This design was run with a modified .lib file in place of the original IHP SG13G2 PDK's. Gate delays, capacitances and power were changed (see the excerpt below), so these are not the results of the original IHP SG13G2. The PDK's .lef, .gds and wire RC files are unchanged.

[config.mk]
export PLATFORM = ihp-sg13g2
export DESIGN_NAME = branch_resolve_flat
export DESIGN_NICKNAME = d
export VERILOG_FILES = /design/src/rtl/branch_resolve_if.sv /design/src/rtl/branch_resolve.sv /design/src/flat_wrapper.sv
export SDC_FILE = /design/constraint.sdc
export NUM_CORES = 1
export LEC_CHECK = 0
export BUFFER_PORTS_ARGS = -buffer_cell sg13g2_buf_4
export CAP_MARGIN = 0
export CORE_UTILIZATION = 30
export DETAILED_ROUTE_END_ITERATION = 8
export LIB_FILES = /design/modified/sg13g2_stdcell_typ_1p20V_25C.lib
export SETUP_SLACK_MARGIN = 0.1
export SYNTH_ARGS = -nofsm -noshare
export SYNTH_HDL_FRONTEND = slang
export SYNTH_SLANG_ARGS = --single-unit
[constraint.sdc]
create_clock -name clk -period 8.6 [get_ports clk]
set_input_delay 2.15 -clock clk [delete_from_list [all_inputs] [get_ports clk]]
set_output_delay 2.15 -clock clk [all_outputs]
set_load 0.05 [all_outputs]
[src/rtl/branch_resolve_if.sv]
// Resolve-stage bus for branch_resolve: request/comparator inputs, fetch redirect
// handshake, link write-back and exception outputs. BRANCH_STATS_EN adds br_count/taken_count.
interface branch_resolve_if #(
   parameter int n = 32
);
   logic         in_valid;
   logic         in_ready;
   logic         is_branch;
   logic         is_jal;
   logic         is_jalr;
   logic [2:0]   funct3;
   logic         BrEq;
   logic         BrLT;
   logic         BrUn;
   logic [n-1:0] pc;
   logic [n-1:0] imm;
   logic [n-1:0] rs1;
   logic         redirect_valid;
   logic [n-1:0] redirect_pc;
   logic         redirect_ready;
   logic         flush;
   logic         link_valid;
   logic [n-1:0] link_data;
   logic         misalign_exc;
`ifdef BRANCH_STATS_EN
   logic [n-1:0] br_count;
   logic [n-1:0] taken_count;
`endif

   // Pipeline/fetch side: issues requests, consumes redirects.
   modport master (
      output in_valid, is_branch, is_jal, is_jalr, funct3, BrEq, BrLT,
             pc, imm, rs1, redirect_ready,
      input  in_ready, BrUn, redirect_valid, redirect_pc, flush,
             link_valid, link_data, misalign_exc
`ifdef BRANCH_STATS_EN
      , input br_count, taken_count
`endif
   );

   // Resolver side.
   modport slave (
      input  in_valid, is_branch, is_jal, is_jalr, funct3, BrEq, BrLT,
             pc, imm, rs1, redirect_ready,
      output in_ready, BrUn, redirect_valid, redirect_pc, flush,
             link_valid, link_data, misalign_exc
`ifdef BRANCH_STATS_EN
      , output br_count, taken_count
`endif
   );
endinterface

[src/rtl/branch_resolve.sv]
// Branch/jump resolver: evaluates conditions, computes targets, drives a held fetch redirect,
// a flush window of FLUSH_CYCLES (1..7) and jal/jalr link write-back. Optional: BRANCH_STATS_EN.
module branch_resolve #(
   parameter int n            = 32,
   parameter int FLUSH_CYCLES = 2
) (
   input logic         clk,
   input logic         rst_n,
   branch_resolve_if.slave bus
);
   typedef enum logic [1:0] {
      IDLE     = 2'd0,
      REDIRECT = 2'd1,
      FLUSH    = 2'd2
   } state_e;

   state_e       state;
   logic [2:0]   flushCounter;
   logic         redirectValid;
   logic [n-1:0] redirectPc;
   logic         flushReg;
   logic         linkValid;
   logic [n-1:0] linkData;
   logic         misalignExc;

   logic         condMet;
   logic         takenNow;
   logic         isJump;
   logic         accept;
   logic [n-1:0] pcTarget;
   logic [n-1:0] jalrSum;
   logic [n-1:0] target;
   logic [n-1:0] linkNext;

   function automatic logic branchCond(input logic [2:0] f3, input logic eq, input logic lt);
      logic r;
      r = 1'b0;
      case (f3)
         3'b000:         r = eq;
         3'b001:         r = !eq;
         3'b100, 3'b110: r = lt;
         3'b101, 3'b111: r = !lt;
         default:        r = 1'b0;
      endcase
      return r;
   endfunction

   // The comparator needs the signedness select in the same cycle it evaluates.
   assign bus.BrUn = bus.funct3[1];

   assign condMet  = branchCond(bus.funct3, bus.BrEq, bus.BrLT);
   assign isJump   = bus.is_jal | bus.is_jalr;
   assign takenNow = isJump | (bus.is_branch & condMet);
   assign accept   = bus.in_valid && (state == IDLE);

   assign pcTarget = bus.pc + bus.imm;
   assign jalrSum  = bus.rs1 + bus.imm;
   assign target   = bus.is_jalr ? (jalrSum & ~n'(1)) : pcTarget;
   assign linkNext = bus.pc + n'(4);

   always_ff @(posedge clk or negedge rst_n) begin
      if (!rst_n) begin
         state         <= IDLE;
         flushCounter  <= 3'd0;
         redirectValid <= 1'b0;
         redirectPc    <= '0;
         flushReg      <= 1'b0;
         linkValid     <= 1'b0;
         linkData      <= '0;
         misalignExc   <= 1'b0;
      end else begin
         linkValid   <= 1'b0;
         misalignExc <= 1'b0;
         case (state)
            IDLE: begin
               if (accept && takenNow) begin
                  if (target[1]) begin
                     misalignExc <= 1'b1;
                  end else begin
                     redirectPc    <= target;
                     redirectValid <= 1'b1;
                     flushReg      <= 1'b1;
                     state         <= REDIRECT;
                     if (isJump) begin
                        linkValid <= 1'b1;
                        linkData  <= linkNext;
                     end
                  end
               end
            end
            REDIRECT: begin
               // Redirect is held until fetch takes it; flush stays up meanwhile.
               if (bus.redirect_ready) begin
                  redirectValid <= 1'b0;
                  flushCounter  <= 3'(FLUSH_CYCLES - 1);
                  state         <= FLUSH;
               end
            end
            FLUSH: begin
               if (flushCounter == 3'd0) begin
                  flushReg <= 1'b0;
                  state    <= IDLE;
               end else begin
                  flushCounter <= flushCounter - 3'd1;
               end
            end
            default: begin
               state         <= IDLE;
               redirectValid <= 1'b0;
               flushReg      <= 1'b0;
            end
         endcase
      end
   end

   assign bus.in_ready       = (state == IDLE);
   assign bus.redirect_valid = redirectValid;
   assign bus.redirect_pc    = redirectPc;
   assign bus.flush          = flushReg;
   assign bus.link_valid     = linkValid;
   assign bus.link_data      = linkData;
   assign bus.misalign_exc   = misalignExc;

`ifdef BRANCH_STATS_EN
   logic [n-1:0] brCount;
   logic [n-1:0] takenCount;

   // Saturating event counters; misaligned taken jumps still count as taken.
   always_ff @(posedge clk or negedge rst_n) begin
      if (!rst_n) begin
         brCount    <= '0;
         takenCount <= '0;
      end else if (accept) begin
         if (bus.is_branch && (brCount != '1)) begin
            brCount <= brCount + n'(1);
         end
         if (takenNow && (takenCount != '1)) begin
            takenCount <= takenCount + n'(1);
         end
      end
   end

   assign bus.br_count    = brCount;
   assign bus.taken_count = takenCount;
`endif

   property pRedirectHeld;
      @(posedge clk) disable iff (!rst_n)
         (redirectValid && !bus.redirect_ready) |=> (redirectValid && $stable(redirectPc));
   endproperty
   aRedirectHeld: assert property (pRedirectHeld);

endmodule

[src/flat_wrapper.sv]
// flat-port wrapper written by rule: the top's interface ports become plain ports
module branch_resolve_flat 
#(
   parameter int n            = 32,
   parameter int FLUSH_CYCLES = 2
)
  (clk, rst_n, bus_in_valid, bus_is_branch, bus_is_jal, bus_is_jalr, bus_funct3, bus_BrEq, bus_BrLT, bus_pc, bus_imm, bus_rs1, bus_redirect_ready, bus_in_ready, bus_BrUn, bus_redirect_valid, bus_redirect_pc, bus_flush, bus_link_valid, bus_link_data, bus_misalign_exc);
  branch_resolve_if #(.n(n)) bus_i ();
  input logic clk;
  input logic rst_n;
  input wire logic [$bits(bus_i.in_valid)-1:0] bus_in_valid;
  input wire logic [$bits(bus_i.is_branch)-1:0] bus_is_branch;
  input wire logic [$bits(bus_i.is_jal)-1:0] bus_is_jal;
  input wire logic [$bits(bus_i.is_jalr)-1:0] bus_is_jalr;
  input wire logic [$bits(bus_i.funct3)-1:0] bus_funct3;
  input wire logic [$bits(bus_i.BrEq)-1:0] bus_BrEq;
  input wire logic [$bits(bus_i.BrLT)-1:0] bus_BrLT;
  input wire logic [$bits(bus_i.pc)-1:0] bus_pc;
  input wire logic [$bits(bus_i.imm)-1:0] bus_imm;
  input wire logic [$bits(bus_i.rs1)-1:0] bus_rs1;
  input wire logic [$bits(bus_i.redirect_ready)-1:0] bus_redirect_ready;
  output wire logic [$bits(bus_i.in_ready)-1:0] bus_in_ready;
  output wire logic [$bits(bus_i.BrUn)-1:0] bus_BrUn;
  output wire logic [$bits(bus_i.redirect_valid)-1:0] bus_redirect_valid;
  output wire logic [$bits(bus_i.redirect_pc)-1:0] bus_redirect_pc;
  output wire logic [$bits(bus_i.flush)-1:0] bus_flush;
  output wire logic [$bits(bus_i.link_valid)-1:0] bus_link_valid;
  output wire logic [$bits(bus_i.link_data)-1:0] bus_link_data;
  output wire logic [$bits(bus_i.misalign_exc)-1:0] bus_misalign_exc;
  assign bus_i.in_valid = bus_in_valid;
  assign bus_i.is_branch = bus_is_branch;
  assign bus_i.is_jal = bus_is_jal;
  assign bus_i.is_jalr = bus_is_jalr;
  assign bus_i.funct3 = bus_funct3;
  assign bus_i.BrEq = bus_BrEq;
  assign bus_i.BrLT = bus_BrLT;
  assign bus_i.pc = bus_pc;
  assign bus_i.imm = bus_imm;
  assign bus_i.rs1 = bus_rs1;
  assign bus_i.redirect_ready = bus_redirect_ready;
  assign bus_in_ready = bus_i.in_ready;
  assign bus_BrUn = bus_i.BrUn;
  assign bus_redirect_valid = bus_i.redirect_valid;
  assign bus_redirect_pc = bus_i.redirect_pc;
  assign bus_flush = bus_i.flush;
  assign bus_link_valid = bus_i.link_valid;
  assign bus_link_data = bus_i.link_data;
  assign bus_misalign_exc = bus_i.misalign_exc;
  branch_resolve #(.n(n), .FLUSH_CYCLES(FLUSH_CYCLES)) u_core (.clk(clk), .rst_n(rst_n), .bus(bus_i));
endmodule
[ihp-sg13g2_excerpts/config.mk]
# Excerpt of ihp-sg13g2/config.mk
# A value set with ?= is a default, which the design's own settings replace.
export DONT_USE_CELLS += \
sg13g2_lgcp_1 \
sg13g2_sighold \
sg13g2_slgcp_1 \
sg13g2_dfrbp_2
export CORE_MARGIN ?= 17.5
export PLACE_DENSITY ?= 0.65
export MIN_ROUTING_LAYER    ?= Metal2
export MAX_ROUTING_LAYER    ?= Metal5
[ihp-sg13g2_excerpts/tech.lef]
# Excerpt of ihp-sg13g2/lef/sg13g2_tech.lef
LAYER Metal1
  TYPE ROUTING ;
  DIRECTION HORIZONTAL ;
  PITCH 0.42 ;
  WIDTH 0.16 ;
END Metal1
LAYER Metal2
  TYPE ROUTING ;
  DIRECTION VERTICAL ;
  PITCH 0.48 ;
  WIDTH 0.20 ;
END Metal2
LAYER Metal3
  TYPE ROUTING ;
  DIRECTION HORIZONTAL ;
  PITCH 0.42 ;
  WIDTH 0.20 ;
END Metal3
LAYER Metal4
  TYPE ROUTING ;
  DIRECTION VERTICAL ;
  PITCH 0.48 ;
  WIDTH 0.20 ;
END Metal4
LAYER Metal5
  TYPE ROUTING ;
  DIRECTION HORIZONTAL ;
  PITCH 0.42 ;
  WIDTH 0.20 ;
END Metal5
# Excerpt of ihp-sg13g2/lef/sg13g2_stdcell.lef
SITE CoreSite
  CLASS CORE ;
  SIZE 0.48 BY 3.78 ;
END CoreSite
[ihp-sg13g2_excerpts/setRC.tcl]
# Excerpt of ihp-sg13g2/setRC.tcl
# Resistance in kohm and capacitance in pF, per um of wire. Final timing uses extracted values instead.
set_layer_rc -layer Metal2 -resistance 2.53519E-03 -capacitance 1.69121E-04
set_layer_rc -layer Metal3 -resistance 1.54329E-03 -capacitance 1.82832E-04
set_layer_rc -layer Metal4 -resistance 6.31424E-04 -capacitance 1.66454E-04
set_layer_rc -layer Metal5 -resistance 6.84051E-04 -capacitance 8.57431E-05
set_wire_rc -signal -resistance 2.07259E-03 -capacitance 1.73072E-04
set_wire_rc -clock -resistance 2.48603E-03 -capacitance 1.44812E-04
[ihp-sg13g2_excerpts/modified/cells.lib]
/* modified .lib (not the original values) */
/* An excerpt, not the whole library; the values are the modified ones that the flow read. Cells:
   for some kinds of gate, the type with the most instances after synthesis of the first run. Some
   cells of the worst setup path after layout of the first run are included. Some of that path's
   arcs have their delay table, with only the index points near the path's slews and loads. The
   other tables are samples, cut to their first index points. Other cells, attributes and tables are
   omitted. */
/* /design/modified/sg13g2_stdcell_typ_1p20V_25C.lib (modified) */
library (sg13g2_stdcell_typ_1p20V_25C) {
  delay_model : table_lookup;
  capacitive_load_unit (1,pf);
  leakage_power_unit : "1pW";
  time_unit : "1ns";
  voltage_unit : "1V";
  input_threshold_pct_fall : 50;
  input_threshold_pct_rise : 50;
  nom_voltage : 1.2;
  output_threshold_pct_fall : 50;
  output_threshold_pct_rise : 50;
  slew_lower_threshold_pct_fall : 20;
  slew_lower_threshold_pct_rise : 20;
  slew_upper_threshold_pct_fall : 80;
  slew_upper_threshold_pct_rise : 80;
  power_lut_template (POWER_7x7ds1) {
    variable_1 : input_transition_time;
    variable_2 : total_output_net_capacitance;
  }
  lu_table_template (TIMING_DELAY_7x7ds1) {
    variable_1 : input_net_transition;
    variable_2 : total_output_net_capacitance;
  }
  power_lut_template (passive_POWER_7x1ds1) {
    variable_1 : input_transition_time;
  }
  cell (sg13g2_a21oi_1) {
    area : 9.072;
    cell_leakage_power : 54.949;
    pin (Y) {
      direction : "output";
      function : "!((A1*A2)+B1)";
      timing () {
        related_pin : "A1";
        timing_sense : negative_unate;
        timing_type : combinational;
        cell_rise (TIMING_DELAY_7x7ds1) {
          index_1 ("0.0186, 0.0966, 0.174");
          index_2 ("0.001, 0.0234");
          values ( \
            "0.0417501, 0.159046", \
            "0.0646565, 0.187934", \
            "0.0771956, 0.212222" \
          );
        }
      }
    }
    pin (A1) {
      direction : "input";
      capacitance : 0.00313448;
    }
    pin (A2) {
      direction : "input";
      capacitance : 0.00317147;
    }
    pin (B1) {
      direction : "input";
      capacitance : 0.00299342;
    }
  }
  cell (sg13g2_and2_1) {
    area : 9.072;
    cell_leakage_power : 68.805;
    pin (X) {
      direction : "output";
      function : "(A*B)";
      timing () {
        related_pin : "A";
        timing_sense : positive_unate;
        timing_type : combinational;
        cell_rise (TIMING_DELAY_7x7ds1) {
          index_1 ("0.0186, 0.0966");
          index_2 ("0.001, 0.0234");
          values ( \
            "0.0643086, 0.13103", \
            "0.0955326, 0.163198" \
          );
        }
      }
    }
    pin (A) {
      direction : "input";
      capacitance : 0.0030765;
    }
    pin (B) {
      direction : "input";
      capacitance : 0.00306871;
    }
  }
  cell (sg13g2_buf_1) {
    area : 7.2576;
    cell_leakage_power : 92.6663;
    pin (X) {
      direction : "output";
      function : "A";
    }
    pin (A) {
      direction : "input";
      capacitance : 0.00242183;
    }
  }
  cell (sg13g2_buf_4) {
    area : 14.5152;
    pin (X) {
      direction : "output";
      function : "A";
      timing () {
        related_pin : "A";
        timing_sense : positive_unate;
        timing_type : combinational;
        cell_rise (TIMING_DELAY_7x7ds1) {
          index_1 ("0.0186, 0.0966, 0.174");
          index_2 ("0.001, 0.0936");
          values ( \
            "0.0651937, 0.134754", \
            "0.103557, 0.174206", \
            "0.130703, 0.203627" \
          );
        }
      }
    }
    pin (A) {
      direction : "input";
      capacitance : 0.0039613;
    }
  }
  cell (sg13g2_dfrbpq_1) {
    area : 48.9888;
    cell_leakage_power : 275.679;
    pin (Q) {
      direction : "output";
      function : "IQ";
      timing () {
        related_pin : "CLK";
        timing_sense : non_unate;
        timing_type : rising_edge;
        cell_rise (TIMING_DELAY_7x7ds1) {
          index_1 ("0.0186, 0.0966, 0.174");
          index_2 ("0.001, 0.0234");
          values ( \
            "0.167254, 0.237065", \
            "0.207455, 0.277881", \
            "0.234921, 0.305218" \
          );
        }
      }
    }
    pin (CLK) {
      direction : "input";
      capacitance : 0.00276968;
      internal_power () {
        rise_power (passive_POWER_7x1ds1) {
          index_1 ("0.0186, 0.0966, 0.174");
          values ( \
            "0.00662808, 0.0063963, 0.00641214" \
          );
        }
      }
    }
    pin (D) {
      direction : "input";
      capacitance : 0.00141962;
    }
    pin (RESET_B) {
      direction : "input";
      capacitance : 0.00508666;
    }
    ff (IQ,IQN) {
      clear : "RESET_B'";
      clocked_on : "CLK";
      next_state : "D";
    }
  }
  cell (sg13g2_inv_1) {
    area : 5.4432;
    cell_leakage_power : 45.3623;
    pin (Y) {
      direction : "output";
      function : "!(A)";
      timing () {
        related_pin : "A";
        timing_sense : negative_unate;
        timing_type : combinational;
        cell_rise (TIMING_DELAY_7x7ds1) {
          index_1 ("0.0186, 0.0966");
          index_2 ("0.001, 0.0234, 0.039");
          values ( \
            "0.0232381, 0.0959335, 0.144795", \
            "0.0450117, 0.143938, 0.194746" \
          );
        }
      }
    }
    pin (A) {
      direction : "input";
      capacitance : 0.00358431;
    }
  }
  cell (sg13g2_mux2_1) {
    area : 18.144;
    cell_leakage_power : 118.243;
    pin (X) {
      direction : "output";
      function : "(!S*A0)+(S*A1)";
      timing () {
        related_pin : "A0";
        timing_sense : positive_unate;
        timing_type : combinational;
        cell_rise (TIMING_DELAY_7x7ds1) {
          index_1 ("0.0186, 0.0966, 0.174");
          index_2 ("0.001, 0.0234, 0.039");
          values ( \
            "0.0458799, 0.0868911, 0.112669", \
            "0.0665036, 0.107708, 0.133542", \
            "0.0805379, 0.122261, 0.148178" \
          );
        }
      }
    }
    pin (A0) {
      direction : "input";
      capacitance : 0.00333666;
    }
    pin (A1) {
      direction : "input";
      capacitance : 0.00346153;
    }
    pin (S) {
      direction : "input";
      capacitance : 0.00606037;
    }
  }
  cell (sg13g2_nand2_1) {
    area : 7.2576;
    cell_leakage_power : 42.2477;
    pin (Y) {
      direction : "output";
      function : "!(A*B)";
      timing () {
        related_pin : "A";
        timing_sense : negative_unate;
        timing_type : combinational;
        cell_rise (TIMING_DELAY_7x7ds1) {
          index_1 ("0.0186, 0.0966");
          index_2 ("0.001, 0.0234");
          values ( \
            "0.0170385, 0.0651452", \
            "0.0327792, 0.0971347" \
          );
        }
      }
    }
    pin (A) {
      direction : "input";
      capacitance : 0.00328996;
    }
    pin (B) {
      direction : "input";
      capacitance : 0.00339506;
    }
  }
  cell (sg13g2_nor2_1) {
    area : 7.2576;
    cell_leakage_power : 50.5833;
    pin (Y) {
      direction : "output";
      function : "!(A+B)";
      timing () {
        related_pin : "A";
        timing_sense : negative_unate;
        timing_type : combinational;
        cell_rise (TIMING_DELAY_7x7ds1) {
          index_1 ("0.0186, 0.0966, 0.174");
          index_2 ("0.001, 0.0234, 0.039");
          values ( \
            "0.0293635, 0.121042, 0.183887", \
            "0.0459274, 0.142828, 0.205885", \
            "0.0549276, 0.161837, 0.225698" \
          );
        }
      }
    }
    pin (A) {
      direction : "input";
      capacitance : 0.00367922;
    }
    pin (B) {
      direction : "input";
      capacitance : 0.00353206;
    }
  }
  cell (sg13g2_o21ai_1) {
    area : 9.072;
    cell_leakage_power : 97.5128;
    pin (Y) {
      direction : "output";
      function : "!((A1+A2)*B1)";
      timing () {
        related_pin : "A1";
        timing_sense : negative_unate;
        timing_type : combinational;
        cell_rise (TIMING_DELAY_7x7ds1) {
          index_1 ("0.0186, 0.0966, 0.174");
          index_2 ("0.001, 0.0234");
          values ( \
            "0.0721888, 0.241517", \
            "0.102976, 0.276515", \
            "0.122995, 0.306466" \
          );
        }
      }
      internal_power () {
        related_pin : "B1";
        rise_power (POWER_7x7ds1) {
          index_1 ("0.0186, 0.0966, 0.174");
          index_2 ("0.001, 0.0234, 0.039");
          values ( \
            "0.00146722, 0.00191215, 0.00190555", \
            "0.00133435, 0.00170767, 0.00174143", \
            "0.00146281, 0.00158234, 0.00170048" \
          );
        }
      }
    }
    pin (A1) {
      direction : "input";
      capacitance : 0.00488875;
    }
    pin (A2) {
      direction : "input";
      capacitance : 0.00484387;
    }
    pin (B1) {
      direction : "input";
      capacitance : 0.00465396;
    }
  }
  cell (sg13g2_or2_1) {
    area : 9.072;
    cell_leakage_power : 90.767;
    pin (X) {
      direction : "output";
      function : "(A+B)";
      timing () {
        related_pin : "A";
        timing_sense : positive_unate;
        timing_type : combinational;
        cell_rise (TIMING_DELAY_7x7ds1) {
          index_1 ("0.0186, 0.0966, 0.174");
          index_2 ("0.001, 0.0234");
          values ( \
            "0.0529847, 0.115001", \
            "0.0879186, 0.150426", \
            "0.110447, 0.173772" \
          );
        }
      }
    }
    pin (A) {
      direction : "input";
      capacitance : 0.00259219;
    }
    pin (B) {
      direction : "input";
      capacitance : 0.00241198;
    }
  }
  cell (sg13g2_tielo) {
    area : 7.2576;
    cell_leakage_power : 35.8658;
    pin (L_LO) {
      direction : "output";
      function : "0";
    }
  }
  cell (sg13g2_xnor2_1) {
    area : 14.5152;
    cell_leakage_power : 114.913;
    pin (Y) {
      direction : "output";
      function : "!(A^B)";
      timing () {
        related_pin : "A";
        timing_sense : non_unate;
        timing_type : combinational;
        cell_rise (TIMING_DELAY_7x7ds1) {
          index_1 ("0.0186, 0.0966, 0.174");
          index_2 ("0.001, 0.0234");
          values ( \
            "0.0337256, 0.115577", \
            "0.0508014, 0.135521", \
            "0.0614093, 0.152748" \
          );
        }
      }
      internal_power () {
        related_pin : "B";
        rise_power (POWER_7x7ds1) {
          index_1 ("0.0186, 0.0966, 0.174");
          index_2 ("0.001, 0.0234");
          values ( \
            "0.0058069, 0.00578277", \
            "0.00556075, 0.00567584", \
            "0.00556483, 0.00568601" \
          );
        }
      }
    }
    pin (A) {
      direction : "input";
      capacitance : 0.00618397;
    }
    pin (B) {
      direction : "input";
      capacitance : 0.00559714;
    }
  }
}
The following results are with the modified .lib, not the original.
# [Cells and area after synthesis of the first run, for the excerpt's cell types]
[synth_cell_usage] cell="nand2_1" n=107 area_um2=776.6
[synth_cell_usage] cell="nor2_1" n=105 area_um2=762.0
[synth_cell_usage] cell="o21ai_1" n=95 area_um2=861.8
[synth_cell_usage] cell="a21oi_1" n=94 area_um2=852.8
[synth_cell_usage] cell="xnor2_1" n=77 area_um2=1117.7
[synth_cell_usage] cell="dfrbpq_1" n=72 area_um2=3527.2
[synth_cell_usage] cell="buf_1" n=58 area_um2=420.9
[synth_cell_usage] cell="inv_1" n=41 area_um2=223.2
[synth_cell_usage] cell="and2_1" n=21 area_um2=190.5
[synth_cell_usage] cell="or2_1" n=18 area_um2=163.3
[synth_cell_usage] cell="buf_4" n=17 area_um2=246.8
[synth_cell_usage] cell="mux2_1" n=7 area_um2=127.0
[synth_cell_usage] cell="tielo" n=1 area_um2=7.3
[synth_cell_usage] cell="types not in the excerpt (25)" n=226 area_um2=2764.7
[synth_cell_usage] cell="total" n=939 area_um2=12041.7

# [Worst setup path after layout of the first run, arc by arc]
# Extracted parasitics: loads include the wires, and delays are computed at the effective capacitance, not at the whole load.
[layout_launch] kind="input to output" port_arrival_ns=2.1500
[layout_arcs] cell="buf_4" arc="A -> X" edges="rise -> rise" wire_delay_in_ns=0.0001 input_slew_ns=0.0002 output_load_pF=0.0093 cell_delay_ns=0.0623 t_out_ns=2.2124
[layout_arcs] cell="buf_4" arc="A -> X" edges="rise -> rise" wire_delay_in_ns=0.0001 input_slew_ns=0.0238 output_load_pF=0.0551 cell_delay_ns=0.1077 t_out_ns=2.3202
[layout_capture] arrival_time_ns=2.3214 required_ns=6.4500 setup_slack_ns=4.1286

The following results are with the modified .lib, not the original.
==> results of run 1 <==
[how the worst max path moves through the flow]
stage,slack [ns],endpoint,depth (start not counted),start
6_report,4.13,bus_BrUn,2,bus_funct3[1]
5_1_grt,3.87,u_core.bus.redirect_pc[31],16,bus_imm[6]
4_1_cts,4.12,bus_BrUn,2,bus_funct3[1]
3_5_place_dp,3.82,u_core.bus.redirect_pc[31],16,bus_imm[6]
3_3_place_gp,3.95,u_core.bus.link_data[31],16,bus_pc[3]
2_1_floorplan,4.13,bus_BrUn,1,bus_funct3[1]
[worst min-delay path: cells and delay by family, from the launching register on]
| kind | cells | cell delay [ns] |
|---|---|---|
| DFF | 1 | 0.20 |
| and+or+nand+nor | 2 | 0.05 |
[layout by cell type (no fill, tap or decap), types with 3 or more instances in the layout]
master	n
buf_4	176
nand2_1	107
nor2_1	105
o21ai_1	95
a21oi_1	94
xnor2_1	77
dfrbpq_1	72
buf_1	52
xor2_1	44
inv_1	41
nand3_1	34
a221oi_1	21
and2_1	21
a21o_1	20
or2_1	18
buf_16	16
nor3_1	13
a22oi_1	12
nor2b_1	11
nand2b_1	8
and3_1	8
buf_2	8
mux2_1	7
nand4_1	6
nor4_1	5
or3_1	5
or4_1	4
nand3b_1	3
[stage by stage]
stage	total power [mW]	hold slack [ns]	worst slack, ns	util	std cells
after detailed placement	1.13	0.276	3.82	0.358	1073
after floorplan	0.893	0.261	4.13	-	939
after CTS	1.44	0.283	4.12	0.378	1098
final	1.42	0.283	4.13	0.378	1098
after global routing	1.51	0.297	3.87	0.378	1098
after global placement	1.12	0.273	3.95	0.358	1073
[power breakdown]
group	internal, mW	switching, mW
combinational	0.183	0.476
sequential	0.393	0.0628
clock	0.177	0.128
total	0.754	0.666
[cell families after synthesis]
kind of cell | after synthesis | share of synthesized area
compound gates | 243 | 0.201
xor+xnor | 121 | 0.146
mux | 7 | 0.0105
flops | 72 | 0.293
other cells | 1 | 0.000603
buf+inv | 135 | 0.0967
simple gates | 360 | 0.253
[area by class of cell]
class,instances,share of cell area
inverter,41,0.0150
tie,1,0.000489
timing repair buffer,228,0.197
sequential,72,0.237
clock buffer,25,0.0553
multi-input combinational,731,0.494
[metal layers]
layer,track usage,wire length (um),vias up
Metal1,-,-,3492
Metal2,0.163,15000,2973
Metal3,0.123,14200,78
Metal4,0.00189,446,0
Metal5,0,0,-
[state kept, by name, indices dropped and copies added, names as in the netlist]
signal / count
u_core.bus.misalign_exc: 1
u_core.bus.link_data: 32
u_core.bus.link_valid: 1
u_core.bus.redirect_valid: 1
u_core.bus.redirect_pc: 31
u_core.flushCounter: 3
u_core.state: 2
u_core.bus.flush: 1
==> impl_results.md, run 1 <==
* Clk_skew at 0.00421 ns
* Ys flop type: dfrbpq_1
* GP Congestion at 0.511
* Hold endpoint: u_core.flushCounter[2]
* Hpwl dp at 25.0 mm
* Slew margin rel. at 0.795
* Fin. max-slew vios at 0
* Min cycle time layout at 4.47 ns
* Max stage delay on crit path at 0.11 ns
* Drt wl/cell at 27.1 um
* Tot GR Track Use at 0.0711
* Vias at 6543
* Synth top area cells: dfrbpq_1 29%, xnor2_1 9.3%, o21ai_1 7.2%
* Share of cells above drive strength 1 at 0.193
* Max_cap viols at 0
* Final Setup Violations at 0
* Most used cell, CP: buf_4
* Starting Density at 0.307
* Chip Height at 235 um
* FF-to-FF setup slack at 6.98 ns
* Worst EP required at 6.45 ns
* Cell Area, Placed at 14000 um^2
* CP endpoint kind: primary output
* Register Area at 3530 um^2
* Input/output buffers at 176
* Largest net degree at the start of global routing at 17
* Gate Count Post-Synth at 939
* Syn avg cell area at 12.8 um^2
* Maximum VDD drop at 2.13 mV
* Most frequent cell after synthesis: nand2_1
* Post-CTS sizing at 0
* Crit start category: input pin
* Register area share after synthesis at 0.293
* Initial DRC Count at 341
* Gr ovfl total at 0
* Clk sinks at 72
* Max-fanout violation count at 1
* Clk pin slew, worst setup/hold paths at 0.02 ns
* Vias per inst at 5.96
* CP Cell Sequence: buf_4 > buf_4
* CTS Buf Count at 17
* Most frequent cells after synthesis: 107 x nand2_1, 105 x nor2_1, 95 x o21ai_1
* # diodes at 0
* CP max stage cell: buf_4
* Setup TNS at 0 ns
* TritonCTS clock tree: done
* I/O Pins at 178
* RSZ-0062 raised after global routing: false
* Delay-heaviest family, CP: buffers and inverters
* Mapped cell area at 12000 um^2
* Synthesized flop and latch total at 72
* Routed wire length at 29.7 mm
* Hold Crit Depth at 2
* Status: complete, but fails checks
* Fillers at 2584
* Clk root buf: buf_8
* Post-CTS Repair Setup Buffers at 0
* Peak Freq at 224 MHz
* Unique masters post-synth at 38
* Max H-tree Level at 4
* Worst-Margin Slew at 0.514 ns
* Layout Nets at 1200
* Leakage at 1010 nW
* Area of the multi-input gates at 7340 um^2
* Mapped Nets at 1047
* DRC errors left at 0
* Post-synth top area share at 0.293
* Clock latency at the later pin of the worst-skew pair at 0.28 ns
* Worst hold start: u_core.flushCounter[2]
* DIE AREA at 55400 um^2
* Vias in the first global route at 6759
* Clock buffer depth at 2
* First drt pass iteration count at 6
* Fin. Hold Viols at 0
* Cts hold-fix bufs at 0
* Pwr Density at 95.7 nW/um^2
* Part of the cycle the worst path needs at 0.520
* Leading area contributor after synthesis: dfrbpq_1
* Row Count at 52
* Die Width at 235 um
* Crit Path Max Fanout at 2
* Crit path DAT at 2.32 ns
* Antenna viol nets, final at 0
* Total core area at 39200 um^2
* Type of the worst setup path: in2out
* Cells on worst reg2reg path at 10
* Hold Crit Class: reg2reg
* First-pass GRT wire length at 45.2 mm
* Yosys warning count at 1
* Antenna violations before repair at 0
* Area grow syn2layout at 23.4%
* Post-route cell area at 14900 um^2
* Tap Count at 0
* Failing checks: max-fanout violations
* RR Startpoint: u_core.state[1]
* Crit path buf inv count at 2
* FF-to-FF End: u_core.bus.link_data[25]
Note: power is estimated with default switching activity, not from simulation.
==> run 2, diff against run 1 <==
- clock period: 8.6 -> 4.6 ns (I/O delays scaled with it)
The following results are with the modified .lib, not the original.
==> run 2 against run 1 <==
The run still ends with max-fanout violations unresolved. Via count down 0.20%. Combinational power increased by 87%. Routed wire length down 0.11%. Die area unchanged. Core utilization is essentially flat. Clock skew up 0.0075 ns. Sequential share of layout area hardly changed. Worst setup slack got worse by 3.0 ns. Largest cell class unchanged. Critical path type is now in2reg. Largest power group unchanged. Register-to-register slack got worse by 4.2 ns. Hold slack improved by 0.00077 ns.
==> impl_results.md, run 2 (synthesis gave the netlist of run 1 again) <==
* Pwr Density at 179 nW/um^2
* Clock buffer depth at 2
* Max reg flops at 32
* Worst EP required at 4.76 ns
* Routed wire length at 29.7 mm
* Drt wl/cell at 27.0 um
* Sequential power share at 0.320
* Min cycle time layout at 3.44 ns
* GP Congestion at 0.509
* Cts hold-fix bufs at 0
* Max-fanout violation count at 1
* Vias per inst at 5.94
* Crit path DAT at 3.60 ns
* Delay-heaviest family, CP: compound AO/OA/AOI/OAI gates
* Pre-CTS WS at 0.845 ns
* FF-to-FF setup slack at 2.80 ns
* Max stage delay on crit path at 0.46 ns
* Tap Count at 0
* Post-CTS sizing at 0
* Area grow syn2layout at 23.4%
* Hpwl dp at 24.9 mm
* Die Width at 235 um
* Largest net degree at the start of global routing at 17
* Antenna violations before repair at 0
* Non-Filler Instances at 1099
* FF-to-FF End: u_core.bus.link_data[21]
* Part of the cycle the worst path needs at 0.749
* Switching Fraction at 0.470
* Starting Density at 0.307
* Worst-Margin Slew at 0.492 ns
* Antenna viol nets, final at 0
* CP max stage cell: a221oi_1
* Clk root buf: buf_8
* TritonCTS clock tree: done
* I/O Pins at 178
* Crit start category: input pin
* Status: complete, but fails checks
* RR Startpoint: u_core.state[1]
* DIE AREA at 55400 um^2
* Clk_skew at 0.0117 ns
* Placed cells at 1074
* Hold Crit Class: reg2reg
* DRC errors left at 0
* Power share of the combinational group at 0.463
* Fin. max-slew vios at 0
* Chip Height at 235 um
* Vias at 6530
* CP endpoint kind: flip-flop
* Share of total power in the clock network at 0.217
* Slew margin rel. at 0.804
* Tot GR Track Use at 0.0709
* Row Count at 52
* Leakage at 1020 nW
* Type of the worst setup path: in2reg
* Cells on worst reg2reg path at 11
* Crit Path Max Fanout at 8
* Max H-tree Level at 4
* Hold endpoint: u_core.bus.redirect_pc[30]
* Share of cells above drive strength 1 at 0.194
* Setup ws final at 1.16 ns
* Peak Freq at 290 MHz
* Initial DRC Count at 377
* Max_cap viols at 0
* Failing checks: max-fanout violations
* Worst hold start: u_core.bus.redirect_pc[30]
* Fin. Hold Viols at 0
* First drt pass iteration count at 4
* Total core area at 39200 um^2
* Setup TNS at 0 ns
* Gr ovfl total at 0
* Post-CTS Repair Setup Buffers at 0
* Most frequent cells in the layout: 176 x buf_4, 107 x nand2_1, 105 x nor2_1
* CP Cell Sequence: buf_4 > o21ai_1 > a21oi_1 > o21ai_1 > nand3_1 > a221oi_1 > o21ai_1 > nand4_1 > a221oi_1 > o21ai_1 > nand4_1 > o21ai_1 > a21o_1 > a21oi_1 > o21ai_1 > nand3_1
* Internal power at 1.41 mW
* Switching power total at 1.25 mW
* Layout Nets at 1201
* Most used cell, CP: o21ai_1
* CTS Buf Count at 17
* Maximum VDD drop at 6.27 mV
* # diodes at 0
* Vias in the first global route at 6650
* Crit path buf inv count at 1
* Clock latency at the later pin of the worst-skew pair at 0.29 ns
* First-pass GRT wire length at 45.1 mm
* Critical path depth in cells at 16
* Final Setup Violations at 0
* Hold Crit Depth at 2
* Commonest non-fill, non-tap cell in the layout: buf_4
* Clk pin slew, worst setup/hold paths at 0.03 ns
* Clk sinks at 72
* Total Power at 2.66 mW
* RSZ-0062 raised after global routing: false
* Input/output buffers at 176
[run 2: worst max path at each step]
stage | start | end | slack [ns]
2_1_floorplan | bus_pc[3] | u_core.bus.link_data[31] | 1.19
3_3_place_gp | bus_imm[6] | u_core.bus.redirect_pc[31] | 0.94
3_5_place_dp | bus_imm[6] | u_core.bus.redirect_pc[31] | 0.84
4_1_cts | bus_imm[6] | u_core.bus.redirect_pc[31] | 1.17
5_1_grt | bus_imm[6] | u_core.bus.redirect_pc[31] | 0.99
6_report | bus_imm[6] | u_core.bus.redirect_pc[31] | 1.16
[run 2: worst min-delay path, cell delays in order (launching register included)]
cell,delay [ns]
dfrbpq_1,0.19
nand2_1,0.03
nand2_1,0.03
[run 2: metal layers]
layer / global-route usage / share of wire / vias to the layer above / routed length (um)
Metal1: - / - / 3493 / -
Metal3: 0.124 / 0.48 / 89 / 14200
Metal5: 0 / 0 / - / 0
Metal4: 0.00134 / 0.017 / 0 / 513
Metal2: 0.162 / 0.50 / 2948 / 15000
[run 2: through the flow]
step           hold WS [ns]   util  instance area, um^2
2_1_floorplan         0.261      -                12000
3_3_place_gp          0.273  0.358                14000
3_5_place_dp          0.276  0.358                14000
4_1_cts               0.283  0.379                14900
5_1_grt               0.296  0.379                14900
6_report              0.283  0.379                14900
[run 2: final cells by class]
| type | count | area (um^2) |
|---|---|---|
| fillers | 2530 | 24400 |
| multi-input cells | 731 | 7340 |
| flip-flops and latches | 72 | 3530 |
| repair buffers | 229 | 2940 |
| clock buffers | 25 | 822 |
| inverters | 41 | 223 |
| tie cells | 1 | 7.26 |
[run 2: power by group through the flow]
stage / Combinational [mW] / Sequential, mW / Clock [mW]
detailed placement: 1.24 / 0.859 / 0
floorplan: 0.415 / 1.26 / 0
global route: 1.34 / 0.878 / 0.620
global placement: 1.24 / 0.857 / 0
CTS: 1.25 / 0.858 / 0.591
finish: 1.23 / 0.852 / 0.579
==> run 3, diff against run 2 <==
- clock period: 4.6 -> 3 ns (I/O delays scaled with it)
The following results are with the modified .lib, not the original.
==> run 3 against run 2 <==
The run still ends with max-fanout violations unresolved. Routed wire length up 1.3%. Clock skew about the same. Clock-buffer cell count unchanged. Critical path type unchanged. Largest cell class unchanged. Final cell count up 2.2%. Sequential share of layout area down 0.30 points. Via count up 1.4%. Largest power group unchanged.
==> impl_results.md, run 3 (synthesis gave the netlist of run 1 again) <==
* First-pass GRT wire length at 46.1 mm
* Vias at 6621
* Part of the cycle the worst path needs at 0.899
* Chip Height at 235 um
* Clock buffer depth at 2
* Failing checks: max-fanout violations
* Fin. max-slew vios at 0
* Cells on worst reg2reg path at 10
* Input/output buffers at 176
* Metal3 routed WL at 14.0 mm
* Layout Nets at 1225
* Most frequent cells in the layout: 177 x buf_4, 107 x nand2_1, 105 x nor2_1
* DR WL Metal4 at 529 um
* Hold Crit Class: reg2reg
* Die Width at 235 um
* DIE AREA at 55400 um^2
* Max reg flops at 32
* Worst-Margin Slew at 0.277 ns
* TritonCTS clock tree: done
* Slew margin rel. at 0.890
* DRC errors left at 0
* Max-fanout violation count at 1
* Max_cap viols at 0
* # diodes at 0
* Min cycle time layout at 2.70 ns
* Leakage at 1010 nW
* Starting Density at 0.307
* Register Area at 3530 um^2
* Worst EP required at 3.16 ns
* Clk_skew at 0.0118 ns
* Total Power at 4.09 mW
* Post-route cell area at 15100 um^2
* Antenna viol nets, final at 0
* Cell Area, Placed at 14200 um^2
* Share of cells above drive strength 1 at 0.195
* Row Count at 52
* Area of the multi-input gates at 7340 um^2
* Antenna violations before repair at 0
* Clk root buf: buf_8
* Tot GR Track Use at 0.0722
* Hold_ws at 0.283 ns
* Final Setup Violations at 0
* Maximum VDD drop at 9.07 mV
* Crit path DAT at 2.86 ns
* GP Congestion at 0.507
* Vias per inst at 5.90
* WL Metal2 at 15.5 mm
* Fillers at 2564
* Total core area at 39200 um^2
* CP endpoint kind: flip-flop
* Crit Path Max Fanout at 6
* Largest net degree at the start of global routing at 17
* Clk sinks at 72
* Gr ovfl total at 0
* Routed wire length at 30.1 mm
* Max H-tree Level at 4
* Peak Freq at 371 MHz
* Pwr Density at 272 nW/um^2
* Commonest non-fill, non-tap cell in the layout: buf_4
* Pre-CTS WS at -0.0395 ns
* Area grow syn2layout at 25.0%
* Clk pin slew, worst setup/hold paths at 0.02 ns
* Setup TNS at 0 ns
* Type of the worst setup path: in2reg
* RSZ-0062 raised after global routing: true
* First drt pass iteration count at 4
* Status: complete, but fails checks
* Clock latency at the later pin of the worst-skew pair at 0.29 ns
* Initial DRC Count at 360
* Crit start category: input pin
* Fin. Hold Viols at 0
* Post-CTS sizing at 0
* I/O Pins at 178
* Hpwl dp at 25.2 mm
* Tap Count at 0
* Vias in the first global route at 6835
* Hold Crit Depth at 2
* CTS Buf Count at 17
* Setup ws final at 0.303 ns
* Drt wl/cell at 26.8 um
[run 3: power by group]
part	total, mW	internal (mW)	switching (mW)
sequential	1.31	1.13	0.184
combinational	1.90	0.532	1.37
clock	0.883	0.509	0.374
total	4.09	2.17	1.92
[run 3: area by class of cell]
class                   count  area share
clock buffers              25      0.0546
multi-input cells         731       0.488
inverters                  41      0.0148
repair buffers            253       0.208
flip-flops and latches     72       0.234
tie cells                   1    0.000482
[run 3: repair_timing]
action | 4_1_cts | 5_1_grt
hold endpoints to repair | 0 | 0
hold buffers | 0 | 0
setup endpoints to repair | 0 | 2
setup buffers | 0 | 2
[run 3: final timing paths]
path | from | to | slack, ns
worst max-delay path | bus_pc[3] | u_core.bus.redirect_pc[31] | 0.30
max in group asynchronous | rst_n | u_core.flushCounter[0] | 1.65
worst min register to register | u_core.flushCounter[2] | u_core.flushCounter[2] | 0.28
worst max register to register | u_core.state[1] | u_core.bus.link_data[17] | 1.23
min in group asynchronous | rst_n | u_core.bus.link_data[19] | 0.67
worst min-delay path | u_core.flushCounter[2] | u_core.flushCounter[2] | 0.28
[run 3: worst max-delay path: stages]
cell and delay, ns:
buf_4 0.06, buf_1 0.12, nand2_1 0.06, and2_1 0.10
a221oi_1 0.08, or3_1 0.15, a221oi_1 0.20, or4_1 0.19
a221oi_1 0.10, nor4_2 0.18, a221oi_1 0.07, buf_2 0.11
nor3_2 0.09, a21oi_1 0.06, or4_1 0.26, o21ai_1 0.13
a21o_1 0.09, nand3_1 0.05
[run 3: through the flow]
stage	utilization	instances
after CTS	0.383	1121
after global routing	0.384	1123
after global placement	0.362	1096
final	0.384	1123
after floorplan	-	939
after detailed placement	0.362	1096
[run 3: per-layer routing]
metal,share of wire,vias up,GRT usage
Metal4,0.018,0,0.000236
Metal5,0,-,0
Metal1,-,3546,-
Metal2,0.52,2964,0.172
Metal3,0.47,111,0.121
